File: src/rtl/lutram_march_ctrl_pkg.sv
// Shared encodings and per-element constants for the LUTRAM March C- sequencer.
// Element codes double as FSM state codes so the failing element can be
// reported straight from the state register.
package lutram_test_pkg;

    typedef enum logic [2:0] {
        ST_E0   = 3'd0,  // up,   write 0
        ST_E1   = 3'd1,  // up,   read 0 / write 1
        ST_E2   = 3'd2,  // up,   read 1 / write 0
        ST_E3   = 3'd3,  // down, read 0 / write 1
        ST_E4   = 3'd4,  // down, read 1 / write 0
        ST_E5   = 3'd5,  // up,   read 0
        ST_IDLE = 3'd6,
        ST_DONE = 3'd7
    } march_state_e;

    // Per-element property tables, bit index = state code (IDLE/DONE bits are 0).
    localparam logic [7:0] ELEM_UP   = 8'b0010_0111; // element walks addresses upward
    localparam logic [7:0] ELEM_RD   = 8'b0011_1110; // element has a read operation
    localparam logic [7:0] ELEM_WR   = 8'b0001_1111; // element has a write operation
    localparam logic [7:0] ELEM_EXP  = 8'b0001_0100; // expected read value
    localparam logic [7:0] ELEM_WVAL = 8'b0000_1010; // value written

    // Read-then-write elements take two cycles per address.
    function automatic logic elem_is_rw(input march_state_e s);
        return ELEM_RD[s] & ELEM_WR[s];
    endfunction

    // Element order of the March C- algorithm; E5 is followed by DONE.
    function automatic march_state_e next_elem(input march_state_e s);
        case (s)
            ST_E0:   return ST_E1;
            ST_E1:   return ST_E2;
            ST_E2:   return ST_E3;
            ST_E3:   return ST_E4;
            ST_E4:   return ST_E5;
            ST_E5:   return ST_DONE;
            default: return ST_IDLE;
        endcase
    endfunction

endpackage

File: src/rtl/lutram_march_ctrl_if.sv
// Pin bundle between the March sequencer and the single-port LUTRAM.
// The sequencer drives address/data/write-enable; the RAM returns async read data.
interface lutram_march_ctrl_if #(
    parameter int A_WIDTH = 5
);
    logic [A_WIDTH-1:0] ram_a_o;
    logic               ram_d_o;
    logic               ram_we_o;
    logic               ram_q_i;

    modport master (output ram_a_o, output ram_d_o, output ram_we_o, input ram_q_i);
    modport slave  (input ram_a_o, input ram_d_o, input ram_we_o, output ram_q_i);
endinterface

File: src/rtl/lutram_march_ctrl_addr_gen.sv
// Up/down address counter for the March walk. A load selects the direction and
// jumps to that direction's first address; last_o flags the terminal address.
module march_addr_gen #(
    parameter int A_WIDTH = 5
) (
    input  logic               clk_i,
    input  logic               rst_ni,
    input  logic               load_i,
    input  logic               up_i,
    input  logic               step_i,
    output logic [A_WIDTH-1:0] addr_o,
    output logic               last_o
);

    localparam logic [A_WIDTH-1:0] A_MAX = '1;

    logic up_q;

    // Address register: load has priority over step; direction is latched on load.
    always_ff @(posedge clk_i or negedge rst_ni) begin
        if (!rst_ni) begin
            addr_o <= '0;
            up_q   <= 1'b1;
        end else if (load_i) begin
            up_q   <= up_i;
            addr_o <= up_i ? '0 : A_MAX;
        end else if (step_i) begin
            addr_o <= up_q ? addr_o + A_WIDTH'(1) : addr_o - A_WIDTH'(1);
        end
    end

    assign last_o = up_q ? (addr_o == A_MAX) : (addr_o == '0);

endmodule

File: src/rtl/lutram_march_ctrl.sv
// March C- sequencer for a single-port async-read LUTRAM. Owns the RAM pins,
// walks E0..E5, compares every read in the cycle its address is presented and
// reports pass/fail, a saturating miscompare count and the first failure.
module lutram_march_ctrl
    import lutram_test_pkg::*;
#(
    parameter int A_WIDTH = 5,
    parameter int ERR_W   = 8
) (
    input  logic               clk_i,
    input  logic               rst_ni,
    input  logic               start_i,
    output logic               busy_o,
    output logic               done_o,
    output logic               pass_o,
    output logic [ERR_W-1:0]   err_count_o,
    output logic [A_WIDTH-1:0] first_err_addr_o,
    output logic [2:0]         first_err_elem_o,
    lutram_march_ctrl_if.master ram
);

    march_state_e       state_q, state_d;
    logic               phase_q, phase_d;   // 0 = read phase, 1 = write phase
    logic               we_q, we_d;
    logic               d_q, d_d;
    logic               accept;
    logic               ag_load, ag_up, ag_step, ag_last;
    logic [A_WIDTH-1:0] addr;
    logic               rd_cycle;
    logic               miscmp;

    march_addr_gen #(.A_WIDTH(A_WIDTH)) u_addr_gen (
        .clk_i  (clk_i),
        .rst_ni (rst_ni),
        .load_i (ag_load),
        .up_i   (ag_up),
        .step_i (ag_step),
        .addr_o (addr),
        .last_o (ag_last)
    );

    // Next-state, address-generator control and the RAM write pins for the next cycle.
    always_comb begin
        state_d = state_q;
        phase_d = phase_q;
        accept  = 1'b0;
        ag_load = 1'b0;
        ag_up   = 1'b1;
        ag_step = 1'b0;
        case (state_q)
            ST_IDLE, ST_DONE: begin
                if (start_i) begin
                    accept  = 1'b1;
                    state_d = ST_E0;
                    phase_d = 1'b0;
                    ag_load = 1'b1;
                    ag_up   = 1'b1;
                end
            end
            default: begin
                if (elem_is_rw(state_q) && !phase_q) begin
                    phase_d = 1'b1;
                end else begin
                    phase_d = 1'b0;
                    if (ag_last) begin
                        // Element finished: next element starts at its own first address.
                        state_d = next_elem(state_q);
                        ag_load = (state_d != ST_DONE);
                        ag_up   = ELEM_UP[state_d];
                    end else begin
                        ag_step = 1'b1;
                    end
                end
            end
        endcase
        we_d = ELEM_WR[state_d] & (!elem_is_rw(state_d) | phase_d);
        d_d  = ELEM_WVAL[state_d];
    end

    // State, phase and registered RAM write pins; reset drops write-enable at once.
    always_ff @(posedge clk_i or negedge rst_ni) begin
        if (!rst_ni) begin
            state_q <= ST_IDLE;
            phase_q <= 1'b0;
            we_q    <= 1'b0;
            d_q     <= 1'b0;
        end else begin
            state_q <= state_d;
            phase_q <= phase_d;
            we_q    <= we_d;
            d_q     <= d_d;
        end
    end

    assign rd_cycle = ELEM_RD[state_q] & (!elem_is_rw(state_q) | !phase_q);
    assign miscmp   = rd_cycle & (ram.ram_q_i != ELEM_EXP[state_q]);

    // Miscompare bookkeeping: saturating count, first failure location latched once.
    always_ff @(posedge clk_i or negedge rst_ni) begin
        if (!rst_ni) begin
            err_count_o      <= '0;
            first_err_addr_o <= '0;
            first_err_elem_o <= '0;
        end else if (accept) begin
            err_count_o      <= '0;
            first_err_addr_o <= '0;
            first_err_elem_o <= '0;
        end else if (miscmp) begin
            if (err_count_o != '1) begin
                err_count_o <= err_count_o + ERR_W'(1);
            end
            if (err_count_o == '0) begin
                first_err_addr_o <= addr;
                first_err_elem_o <= state_q;
            end
        end
    end

    assign busy_o = (state_q != ST_IDLE) && (state_q != ST_DONE);
    assign done_o = (state_q == ST_DONE);
    assign pass_o = done_o && (err_count_o == '0);

    assign ram.ram_a_o  = addr;
    assign ram.ram_we_o = we_q;
    assign ram.ram_d_o  = d_q;

endmodule

File: src/flat_wrapper.sv
// flat-port wrapper written by rule: the top's interface ports become plain ports
module lutram_march_ctrl_flat import lutram_test_pkg::*;
#(
    parameter int A_WIDTH = 5,
    parameter int ERR_W   = 8
)
  (clk_i, rst_ni, start_i, busy_o, done_o, pass_o, err_count_o, first_err_addr_o, first_err_elem_o, ram_ram_a_o, ram_ram_d_o, ram_ram_we_o, ram_ram_q_i);
  lutram_march_ctrl_if #(.A_WIDTH(A_WIDTH)) ram_i ();
  input  logic clk_i;
  input  logic rst_ni;
  input  logic start_i;
  output logic busy_o;
  output logic done_o;
  output logic pass_o;
  output logic [ERR_W-1:0] err_count_o;
  output logic [A_WIDTH-1:0] first_err_addr_o;
  output logic [2:0] first_err_elem_o;
  output wire logic [$bits(ram_i.ram_a_o)-1:0] ram_ram_a_o;
  output wire logic [$bits(ram_i.ram_d_o)-1:0] ram_ram_d_o;
  output wire logic [$bits(ram_i.ram_we_o)-1:0] ram_ram_we_o;
  input wire logic [$bits(ram_i.ram_q_i)-1:0] ram_ram_q_i;
  assign ram_ram_a_o = ram_i.ram_a_o;
  assign ram_ram_d_o = ram_i.ram_d_o;
  assign ram_ram_we_o = ram_i.ram_we_o;
  assign ram_i.ram_q_i = ram_ram_q_i;
  lutram_march_ctrl #(.A_WIDTH(A_WIDTH), .ERR_W(ERR_W)) u_core (.clk_i(clk_i), .rst_ni(rst_ni), .start_i(start_i), .busy_o(busy_o), .done_o(done_o), .pass_o(pass_o), .err_count_o(err_count_o), .first_err_addr_o(first_err_addr_o), .first_err_elem_o(first_err_elem_o), .ram(ram_i));
endmodule
File: config.mk
export PLATFORM = asap7
export DESIGN_NAME = lutram_march_ctrl_flat
export DESIGN_NICKNAME = d
export VERILOG_FILES = /design/src/rtl/lutram_march_ctrl_pkg.sv /design/src/rtl/lutram_march_ctrl_if.sv /design/src/rtl/lutram_march_ctrl_addr_gen.sv /design/src/rtl/lutram_march_ctrl.sv /design/src/flat_wrapper.sv
export SDC_FILE = /design/constraint.sdc
export NUM_CORES = 1
export LEC_CHECK = 0
export CORE_UTILIZATION = 57
export CORNER = TC
export CTS_CLUSTER_DIAMETER = 8
export CTS_CLUSTER_SIZE = 24
export DETAILED_ROUTE_END_ITERATION = 7
export DONT_BUFFER_PORTS = 1
export PLACE_DENSITY_LB_ADDON = 0.05
export SKIP_LAST_GASP = 1
export SLEW_MARGIN = 0
export SYNTH_ARGS = -nofsm -noshare
export SYNTH_HDL_FRONTEND = slang
export SYNTH_SLANG_ARGS = --single-unit
File: constraint.sdc
# times in ps, capacitances in fF
create_clock -name clk_i -period 470 [get_ports clk_i]
set_input_delay 70.5 -clock clk_i [delete_from_list [all_inputs] [get_ports clk_i]]
set_output_delay 70.5 -clock clk_i [all_outputs]
set_load 2 [all_outputs]
==> impl_metrics.py, run 1 <==
metrics = {
    "logic_synthesis": {
        "synthFlopType": "DFFASRHQNx1",
        "synth-xor-area-share": 0.03276,
        "synth.yosys.seq_area_share": 0.4336,
        "synth.most_common_cell": "INVx1",
        "synth_top_area_frac": 0.4336,
        "synthTopCellsByCount": "34 x INVx1, 28 x DFFASRHQNx1, 15 x OA21x2",
        "synth_comb_area_leader": "compound AO/OA/AOI/OAI gates",
        "syn_area_sq_um": 24.48,
        "synthAdderAreaFrac": 0.02740,
        "synth_compound_area_frac": 0.2799,
        "ys_ff_latch": 28,
        "yosysWarningCount": 1,
        "synth_top_area_cell": "DFFASRHQNx1",
        "syn_inst": 176,
        "avgSynthCellArea_sq_um": 0.1391,
        "synth-simple-area-share": 0.1489,
        "synth_area_leaders": "DFFASRHQNx1 43%, OA21x2 6.3%, INVx1 6.1%",
        "synth.distinct_cells": 28,
        "async_flop_share": 1.000,
    },
    "layout": {
        "drive_gt1_frac": 0.2266,
        "stdcell_count": 249,
        "n_fill_cell": 232,
        "num_antenna_cells": 0,
        "final_cell_area_sq_um": 27.10,
        "fin_nets": 210,
        "multi_input_area_sq_um": 11.97,
        "seqCellArea_sq_um": 10.61,
        "synthToLayoutAreaGrowth_pct": 10.72,
    },
    "timing": {
        "finalHoldViolCount": 0,
        "min_period_over_period": 0.7158,
        "worstMarginPinSlew_ps": 126.0,
        "finalSetupViolations": 0,
        "fin_ws_ps": 133.6,
        "fin_crit_ps": 336.4,
        "grt_setup_unrepaired": "false",
        "finalClockSkew_ps": 5.447,
        "fmax_mhz": 2973,
        "fin_setup_tns_ps": 0,
        "finalMaxSlewViolations": 0,
        "slew_headroom": 0.6063,
        "hold_slack_ps": 27.59,
    },
    "global_route": {
        "grt.overflow.total": 0,
        "grt_max_degree": 29,
        "grt_pass1_vias": 1510,
        "grt_pass1_wl_um": 715,
        "grt_use_total": 0.07344,
    },
    "die": {
        "coreArea_sq_um": 40.24,
        "die_area_sq_um": 73.15,
        "fp-row-count": 23,
        "die_w_um": 8.553,
        "start_util": 0.6083,
        "ios": 30,
        "die_h_um": 8.553,
    },
    "worst_setup_path": {
        "cp.required_ps": 400,
        "critPathLaunchType": "register",
        "cp_cell_sequence": "AND4x2 > AND5x1 > AND2x2",
        "worst_setup_path_end_kind": "output port",
        "rrSetupSlack_ps": 142,
        "crit_slowest_cell": "DFFASRHQNx1",
        "slowest_delay_ps": 90,
        "path_max_fanout": 7,
        "worstSetupPathType": "register to output port",
        "arrival_ps": 266,
    },
    "pwr": {
        "p_comb_frac": 0.543,
        "p_leak_nw": 16.51,
        "vdd_drop_max_v": 0.004714,
        "power.density_nw_per_um2": 15930,
        "p_seq_frac": 0.378,
        "p_sw_frac": 0.4403,
        "clkPwrFrac": 0.079,
        "p_int_w": 0.0002416,
        "p_switching_w": 0.0001901,
    },
    "clock_network": {
        "cts_root_buf": "BUFx2",
        "numCtsBuffers": 3,
        "clock_sinks": 28,
        "ctsLongestPathBuffers": 2,
        "postCtsSetupRepairBufs": 0,
        "cts_tree": "done",
        "clock_latency_ps": 52,
        "htree_levels": 1,
        "path_clk_slew_ps": 45,
    },
    "detailed_routing": {
        "via_count": 1682,
        "dr.pass1.iters": 2,
        "drcViolationCount": 0,
        "ant_nets": 0,
        "drt_wl_total_um": 428,
        "wire_per_inst_um": 1.719,
        "drt_iter0_drc": 31,
        "viasPerCell": 6.755,
    },
    "outcome": {
        "outcome": "completed",
    },
    "placement": {
        "dp_cells": 244,
        "post_dp_cell_area_sq_um": 26.64,
        "dp_slack_ps": 146.6,
        "portBuffers": 0,
        "gp_congestion": 0.5177,
        "hpwl_um": 323.8,
    },
    "job": {
        "drv_cap": 0,
    },
    "min_path": {
        "worstHoldPathType": "input pin to register",
    },
}
[layer usage]
layer / part of all wire / vias to the layer above / routed length, um / track usage
M5: 0.042 / 0 / 18 / 0.02405
M7: 0 / - / 0 / 0
M1: - / 617 / - / -
M6: 0 / 0 / 0 / 0
M2: 0.38 / 944 / 161 / 0.1739
M4: 0.077 / 23 / 33 / 0.01753
M3: 0.50 / 98 / 214 / 0.1431
[worst max-delay path: cells and delay by family, from the launching register on]
kind / cells / cell delay [ps]
and+or+nand+nor: 3 / 125
DFF: 1 / 90
[layout make-up]
type	instances	share of cell area
Multi-Input combinational cell	108	0.4416
Sequential cell	28	0.3916
Inverter	34	0.05487
Tap cell	46	0.04949
Tie cell	28	0.04519
Clock buffer	4	0.01452
Timing Repair Buffer	1	0.002690
[logic make-up after synthesis]
| group | Yosys count |
|---|---|
| buffers and inverters | 39 |
| adders and majority gates | 4 |
| DFF | 28 |
| other | 1 |
| xor gates and xnor gates | 5 |
| and+or+nand+nor | 39 |
| AOI/OAI and AO/OA | 60 |
[registers in the layout (all words and copies together) (netlist names)]
| signal | flops |
|---|---|
| u_core.phase_q | 1 |
| u_core.u_addr_gen.up_q | 1 |
| u_core.state_q | 3 |
| u_core.first_err_elem_o | 3 |
| u_core.ram.ram_d_o | 1 |
| u_core.first_err_addr_o | 5 |
| u_core.u_addr_gen.addr_o | 5 |
| u_core.ram.ram_we_o | 1 |
| u_core.err_count_o | 8 |
[layout by cell type, fill, tap and decap left out]
cell type	n
AND2x2	9
AND3x1	3
AND4x2	1
AND5x1	1
AO21x1	13
AO221x1	2
AO22x1	1
AO32x1	2
AOI211x1	5
AOI21x1	6
AOI22x1	3
BUFx2	4
BUFx8	1
DFFASRHQNx1	28
FAx1	2
INVx1	34
MAJx2	2
NAND2x1	7
NOR2x1	6
NOR3x1	2
OA211x2	8
OA21x2	15
OAI21x1	5
OR2x2	1
OR3x1	7
OR4x1	2
TIEHIx1	28
XNOR2x2	4
XOR2x2	1
[metrics by stage]
step	power [W]	util
2_1_floorplan	0.0003819	-
5_1_grt	0.0004497	0.6736
4_1_cts	0.0004341	0.6736
3_3_place_gp	0.0003952	0.6620
3_5_place_dp	0.0003998	0.6620
6_report	0.0004317	0.6736
[power groups by stage]
stage	registers (W)	clock network (W)	logic (W)
6_report	0.000163	0.0000341	0.000234
5_1_grt	0.000166	0.0000364	0.000247
4_1_cts	0.000163	0.0000348	0.000236
3_5_place_dp	0.000166	0	0.000234
3_3_place_gp	0.000165	0	0.000231
2_1_floorplan	0.000155	0	0.000227
[final timing paths]
path | start | endpoint | cells past startpoint
setup / recovery | u_core.err_count_o[0]$_DFFE_PN0P_ | pass_o | 3
hold / removal | start_i | u_core.state_q[1]$_DFF_PN1_ | 2
setup reg to reg | u_core.err_count_o[0]$_DFFE_PN0P_ | u_core.err_count_o[4]$_DFFE_PN0P_ | 6
hold reg to reg | u_core.u_addr_gen.addr_o[2]$_DFFE_PN0P_ | u_core.u_addr_gen.addr_o[2]$_DFFE_PN0P_ | 1
max in group asynchronous | rst_ni | u_core.state_q[1]$_DFF_PN1_ | 1
min in group asynchronous | rst_ni | u_core.err_count_o[5]$_DFFE_PN0P_ | 1
[repair_timing]
action                                 CTS  global route
hold buffers                             1             0
endpoints found under the hold margin   28             0
gates resized for setup                  0             0
(Power assumes the default switching activity.)
==> run 2: changes to the inputs <==
Settings changed: ABC_AREA set to 1.
Clock period 470 ps to 290 ps, I/O delays scaled along.
==> impl_metrics.py, run 2 <==
metrics = {
    "outcome": {
        "outcome": "completed",
    },
    "worst_setup_path": {
        "cp.required_ps": 247,
        "critPathLaunch": "u_core.state_q[2]$_DFF_PN1_",
        "reg2reg_depth": 10,
        "rrSetupSlack_ps": 4,
        "worst_setup_path_end_kind": "output port",
        "endpoint": "pass_o",
        "critPathLaunchType": "register",
        "arrival_ps": 243,
        "worstSetupPathType": "register to output port",
        "r2r_start": "u_core.state_q[2]$_DFF_PN1_",
        "worstReg2RegEnd": "u_core.err_count_o[6]$_DFFE_PN0P_",
        "path_max_fanout": 5,
    },
    "logic_synthesis": {
        "synth.yosys.seq_area_share": 0.3662,
        "synthAdderAreaFrac": 0.01408,
        "yosysWarningCount": 1,
        "synth_compound_area_frac": 0.2103,
        "synthFlopType": "DFFASRHQNx1",
        "synth_top_area_cell": "DFFASRHQNx1",
        "synth.most_common_cell": "INVx1",
        "synth-xor-area-share": 0.03320,
        "synth_comb_area_leader": "simple AND/OR/NAND/NOR gates",
        "synthTopCellsByCount": "36 x INVx1, 29 x OAI21x1, 28 x DFFASRHQNx1",
        "syn_area_sq_um": 28.99,
        "async_flop_share": 1.000,
        "syn_inst": 210,
        "synth-simple-area-share": 0.2706,
        "avgSynthCellArea_sq_um": 0.1380,
        "synth_area_leaders": "DFFASRHQNx1 37%, OAI21x1 12%, NAND3x1 5.5%",
        "synth.distinct_cells": 31,
        "synth_top_area_frac": 0.3662,
        "ys_ff_latch": 28,
    },
    "detailed_routing": {
        "via_count": 2007,
        "drt_iter0_drc": 35,
        "ant_nets": 0,
        "dr.pass1.iters": 3,
        "drt_wl_total_um": 543,
        "viasPerCell": 6.100,
        "drcViolationCount": 0,
        "wire_per_inst_um": 1.650,
    },
    "timing": {
        "finalMaxSlewViolations": 0,
        "fin_crit_ps": 286.7,
        "slew_headroom": 0.5987,
        "fin_setup_tns_ps": 0,
        "min_period_over_period": 0.9888,
        "finalSetupViolations": 0,
        "finalHoldViolCount": 0,
        "grt_setup_unrepaired": "true",
        "fmax_mhz": 3487,
        "worstMarginPinSlew_ps": 128.4,
        "finalClockSkew_ps": 6.655,
    },
    "layout": {
        "n_fill_cell": 273,
        "layout_commonest_cell": "BUFx3",
        "num_antenna_cells": 0,
        "layout_common_cells": "37 x BUFx3, 34 x INVx1, 29 x OAI21x1",
        "multi_input_area_sq_um": 15.60,
        "fin_nets": 284,
        "largest_reg_flops": 8,
        "seqCellArea_sq_um": 10.61,
        "final_cell_area_sq_um": 35.15,
        "top_register": "u_core.err_count_o",
        "synthToLayoutAreaGrowth_pct": 21.28,
        "reg_top3": "u_core.err_count_o (8), u_core.first_err_addr_o (5), u_core.u_addr_gen.addr_o (5)",
        "drive_gt1_frac": 0.3249,
        "post-route-util": 0.7079,
    },
    "placement": {
        "hpwl_um": 417.5,
        "gp_congestion": 0.5724,
        "portBuffers": 0,
        "post_dp_cell_area_sq_um": 32.63,
    },
    "clock_network": {
        "numCtsBuffers": 3,
        "cts_tree": "done",
        "path_clk_slew_ps": 52,
        "clock_latency_ps": 54,
        "ctsLongestPathBuffers": 2,
        "htree_levels": 1,
        "clock_sinks": 28,
        "cts_root_buf": "BUFx2",
    },
    "pwr": {
        "vdd_drop_max_v": 0.001809,
        "p_leak_nw": 32.37,
        "power.density_nw_per_um2": 8750,
    },
    "die": {
        "die_area_sq_um": 83.36,
        "die_h_um": 9.130,
        "coreArea_sq_um": 49.66,
        "ios": 30,
        "die_w_um": 9.130,
        "fp-row-count": 26,
        "start_util": 0.5837,
    },
    "global_route": {
        "grt_use_total": 0.08145,
        "grt.overflow.total": 0,
        "grt_pass1_wl_um": 896,
        "grt_max_degree": 29,
        "grt_pass1_vias": 1921,
    },
    "job": {
        "drv_cap": 0,
    },
    "min_path": {
        "worstHoldPathType": "input pin to async pin",
    },
}
==> run 2: cell types whose count changed after synthesis, sizes merged, moves of 7 or more <==
cell,previous run,this run
OA211,8,0
AOI21,6,13
NAND3,0,10
OA21,15,4
OAI21,5,29
NAND2,7,24
NOR2,6,16
==> run 2: stage by stage <==
stage	hold WS, ps	total power, W	cells	setup WS (ps)
after global routing	1.779	0.0003187	329	-4.369
after global placement	20.60	0.0002498	302	3.585
final	0.9602	0.0003076	329	3.254
after floorplan	16.83	0.0002315	237	-9.298
after CTS	0.4851	0.0003050	313	-5.271
after detailed placement	20.40	0.0002527	302	-3.170
==> run 2: routing by layer <==
metal / GRT usage / wire [um] / vias to the layer above
M4: 0.01916 / 48 / 18
M2: 0.1735 / 176 / 1114
M5: 0.02302 / 17 / 0
M7: 0 / 0 / -
M6: 0 / 0 / 0
M3: 0.1773 / 301 / 110
M1: - / - / 765
==> run 2: how the worst min path moves through the flow <==
stage | slack, ps | from | depth (start not counted) | to
global route | 2 | rst_ni | 1 | u_core.first_err_addr_o[0]$_DFFE_PN0P_
detailed placement | 20 | rst_ni | 0 | u_core.u_addr_gen.up_q$_DFFE_PN1P_
global placement | 21 | rst_ni | 0 | u_core.u_addr_gen.up_q$_DFFE_PN1P_
finish | 1 | rst_ni | 1 | u_core.first_err_addr_o[0]$_DFFE_PN0P_
CTS | 0.5 | start_i | 2 | u_core.phase_q$_DFF_PN0_
floorplan | 17 | rst_ni | 0 | u_core.state_q[1]$_DFF_PN1_
==> run 2: cells by family after synthesis <==
group	Yosys count
fa+ha+maj	2
compound gates	54
flops	28
xor+xnor	6
simple gates	70
other cells	1
buf+inv	49
==> run 2: area by class of cell <==
| class | instances | share of cell area |
|---|---|---|
| repair buffers | 44 | 0.1141 |
| inverters | 40 | 0.05392 |
| clock buffers | 3 | 0.006221 |
| tie cells | 28 | 0.03484 |
| clock inverters | 1 | 0.002074 |
| flip-flops and latches | 28 | 0.3019 |
| multi-input cells | 133 | 0.4438 |
| well taps | 52 | 0.04314 |
==> run 2: critical path, cell delays in order (launching register included) <==
cell,delay [ps]
DFFASRHQNx1,86
NOR2x2,28
BUFx3,28
AND2x2,25
AND2x2,24
==> run 2: repair_timing <==
item | CTS | global route
gates resized for setup | 2 | 2
gates cloned | 0 | 1
pin swaps | 0 | 12
hold endpoints to repair | 30 | 1
hold buffers | 2 | 1
setup buffers | 5 | 14
setup endpoints to repair | 12 | 11
==> run 2: report_power, final <==
part | internal [W] | switching [W] | total [W]
sequential | 0.000116 | 0.0000124 | 0.000129
clock | 0.0000123 | 0.0000357 | 0.0000481
combinational | 0.0000503 | 0.0000804 | 0.000131
==> run 3: changes to the inputs <==
Settings changed: ABC_AREA 1 to not set, CORE_UTILIZATION 57 to 56.
==> impl_metrics.py, run 3 (synthesis gave the netlist of run 1 again) <==
metrics = {
    "worst_setup_path": {
        "cp_cell_sequence": "OR4x1 > OR3x1 > OR3x1 > OA211x2 > XNOR2x2 > AND2x2",
        "cp.required_ps": 332,
        "r2r_start": "u_core.err_count_o[2]$_DFFE_PN0P_",
        "worstSetupPathType": "register to register",
        "rrSetupSlack_ps": -0.9,
        "path_max_fanout": 4,
        "slowest_delay_ps": 79,
        "arrival_ps": 333,
        "cpMostUsedCell": "OR3x1",
        "worst_setup_path_end_kind": "register",
        "critPathLaunchType": "register",
        "worstReg2RegEnd": "u_core.err_count_o[4]$_DFFE_PN0P_",
        "crit_slowest_cell": "DFFASRHQNx1",
        "reg2reg_depth": 6,
    },
    "die": {
        "start_util": 0.5782,
        "die_h_um": 8.611,
        "coreArea_sq_um": 42.34,
        "ios": 30,
        "fp-row-count": 24,
        "die_area_sq_um": 74.15,
        "die_w_um": 8.611,
    },
    "layout": {
        "final_cell_area_sq_um": 29.73,
        "post-route-util": 0.7021,
        "largest_reg_flops": 8,
        "num_antenna_cells": 0,
        "fin_nets": 238,
        "layout_common_cells": "34 x INVx1, 28 x DFFASRHQNx1, 28 x TIEHIx1",
        "layout_commonest_cell": "INVx1",
        "drive_gt1_frac": 0.3247,
        "synthToLayoutAreaGrowth_pct": 21.44,
        "reg_top3": "u_core.err_count_o (8), u_core.first_err_addr_o (5), u_core.u_addr_gen.addr_o (5)",
        "top_register": "u_core.err_count_o",
        "n_fill_cell": 229,
    },
    "global_route": {
        "grt_pass1_vias": 1629,
        "grt_pass1_wl_um": 771,
        "grt.overflow.total": 0,
        "grt_use_total": 0.07865,
        "grt_max_degree": 29,
    },
    "pwr": {
        "total_power_w": 0.0007585,
        "p_leak_nw": 20.56,
        "vdd_drop_max_v": 0.004805,
        "power.density_nw_per_um2": 25510,
    },
    "placement": {
        "post_dp_cell_area_sq_um": 28.53,
        "hpwl_um": 365.6,
        "portBuffers": 0,
        "gp_congestion": 0.4952,
    },
    "timing": {
        "finalHoldViolCount": 0,
        "fin_crit_ps": 290.9,
        "min_period_over_period": 1.003,
        "fin_setup_tns_ps": -0.8870,
        "worstMarginPinSlew_ps": 126.0,
        "finalMaxSlewViolations": 0,
        "fin_ws_ps": -0.8870,
        "hold_slack_ps": 4.744,
        "finalSetupViolations": 1,
        "slew_headroom": 0.6062,
        "finalClockSkew_ps": 5.614,
        "grt_setup_unrepaired": "true",
        "fmax_mhz": 3438,
    },
    "detailed_routing": {
        "drt_wl_total_um": 471,
        "wire_per_inst_um": 1.688,
        "drt_iter0_drc": 25,
        "drcViolationCount": 0,
        "dr.pass1.iters": 2,
        "m3WireLength_um": 238,
        "wl_m2_um": 172,
        "via_count": 1858,
        "viasPerCell": 6.659,
        "ant_nets": 0,
        "route.m4.wl_um": 47,
    },
    "clock_network": {
        "cts_tree": "done",
        "numCtsBuffers": 3,
        "clock_sinks": 28,
        "ctsLongestPathBuffers": 2,
        "clock_latency_ps": 52,
        "path_clk_slew_ps": 47,
        "htree_levels": 1,
        "cts_root_buf": "BUFx2",
    },
    "job": {
        "drv_cap": 0,
    },
    "outcome": {
        "violations": "setup timing",
        "outcome": "complete, but fails checks",
    },
    "min_path": {
        "worstHoldPathType": "input pin to async pin",
    },
}
-- run 3: changes by cell type in the layout (fill, tap and decap cells not counted), sizes merged, moves of 6 or more --
cell | previous run | this run
INV | 41 | 35
AOI21 | 13 | 6
NOR2 | 16 | 6
BUF | 47 | 32
NAND3 | 10 | 0
OA211 | 0 | 8
OAI21 | 29 | 5
OA21 | 4 | 15
NAND2 | 24 | 7
AO21 | 7 | 13
-- run 3: metrics by stage --
| step | setup slack, ps | std cells |
|---|---|---|
| 2_1_floorplan | -15.43 | 203 |
| 6_report | -0.8870 | 279 |
| 3_5_place_dp | -4.441 | 267 |
| 4_1_cts | 0.5957 | 277 |
| 3_3_place_gp | 1.329 | 267 |
| 5_1_grt | -7.594 | 279 |
-- run 3: final cells by class --
| cell class | count | area [sq um] | area share |
|---|---|---|---|
| multi-input cells | 108 | 12.20 | 0.4105 |
| flip-flops and latches | 28 | 10.61 | 0.3570 |
| repair buffers | 29 | 2.508 | 0.08436 |
| inverters | 34 | 1.487 | 0.05002 |
| well taps | 48 | 1.400 | 0.04708 |
| tie cells | 28 | 1.225 | 0.04120 |
| clock buffers | 3 | 0.2187 | 0.007357 |
| clock inverters | 1 | 0.07290 | 0.002452 |
-- run 3: worst max-delay path by stage --
| stage | from | to |
|---|---|---|
| global placement | u_core.err_count_o[2]$_DFFE_PN0P_ | u_core.err_count_o[4]$_DFFE_PN0P_ |
| floorplan | u_core.err_count_o[0]$_DFFE_PN0P_ | u_core.err_count_o[4]$_DFFE_PN0P_ |
| CTS | u_core.err_count_o[2]$_DFFE_PN0P_ | u_core.err_count_o[4]$_DFFE_PN0P_ |
| global route | u_core.err_count_o[3]$_DFFE_PN0P_ | u_core.err_count_o[4]$_DFFE_PN0P_ |
| detailed placement | u_core.err_count_o[2]$_DFFE_PN0P_ | u_core.err_count_o[4]$_DFFE_PN0P_ |
| finish | u_core.err_count_o[2]$_DFFE_PN0P_ | u_core.err_count_o[4]$_DFFE_PN0P_ |
-- run 3: metal layers --
layer / vias up / global-route usage / share of wire
M7: - / 0 / 0
M6: 0 / 0 / 0
M5: 0 / 0.01494 / 0.028
M4: 20 / 0.02030 / 0.10
M3: 122 / 0.1629 / 0.51
M2: 1043 / 0.1827 / 0.37
M1: 673 / - / -
-- run 3: what timing repair did --
| item | 4_1_cts | 5_1_grt |
|---|---|---|
| hold buffers | 2 | 0 |
| hold endpoints to repair | 29 | 0 |
| gates resized for setup | 2 | 0 |
| setup buffers | 4 | 2 |
| pin swaps | 4 | 2 |
| endpoints found under the setup margin | 3 | 4 |
-- run 3: worst max-delay path, delay by kind of cell, from the launching register on --
kind | cells | cell delay, ps
xor+xnor | 1 | 30
compound gates | 1 | 41
simple gates | 4 | 131
flops | 1 | 79
-- run 3: power by group --
part	internal, W	leakage (nW)	switching [W]	total (W)
logic	0.000228	15.5	0.000253	0.000480
clock network	0.0000123	0.281	0.0000346	0.0000469
registers	0.000191	4.78	0.0000403	0.000231
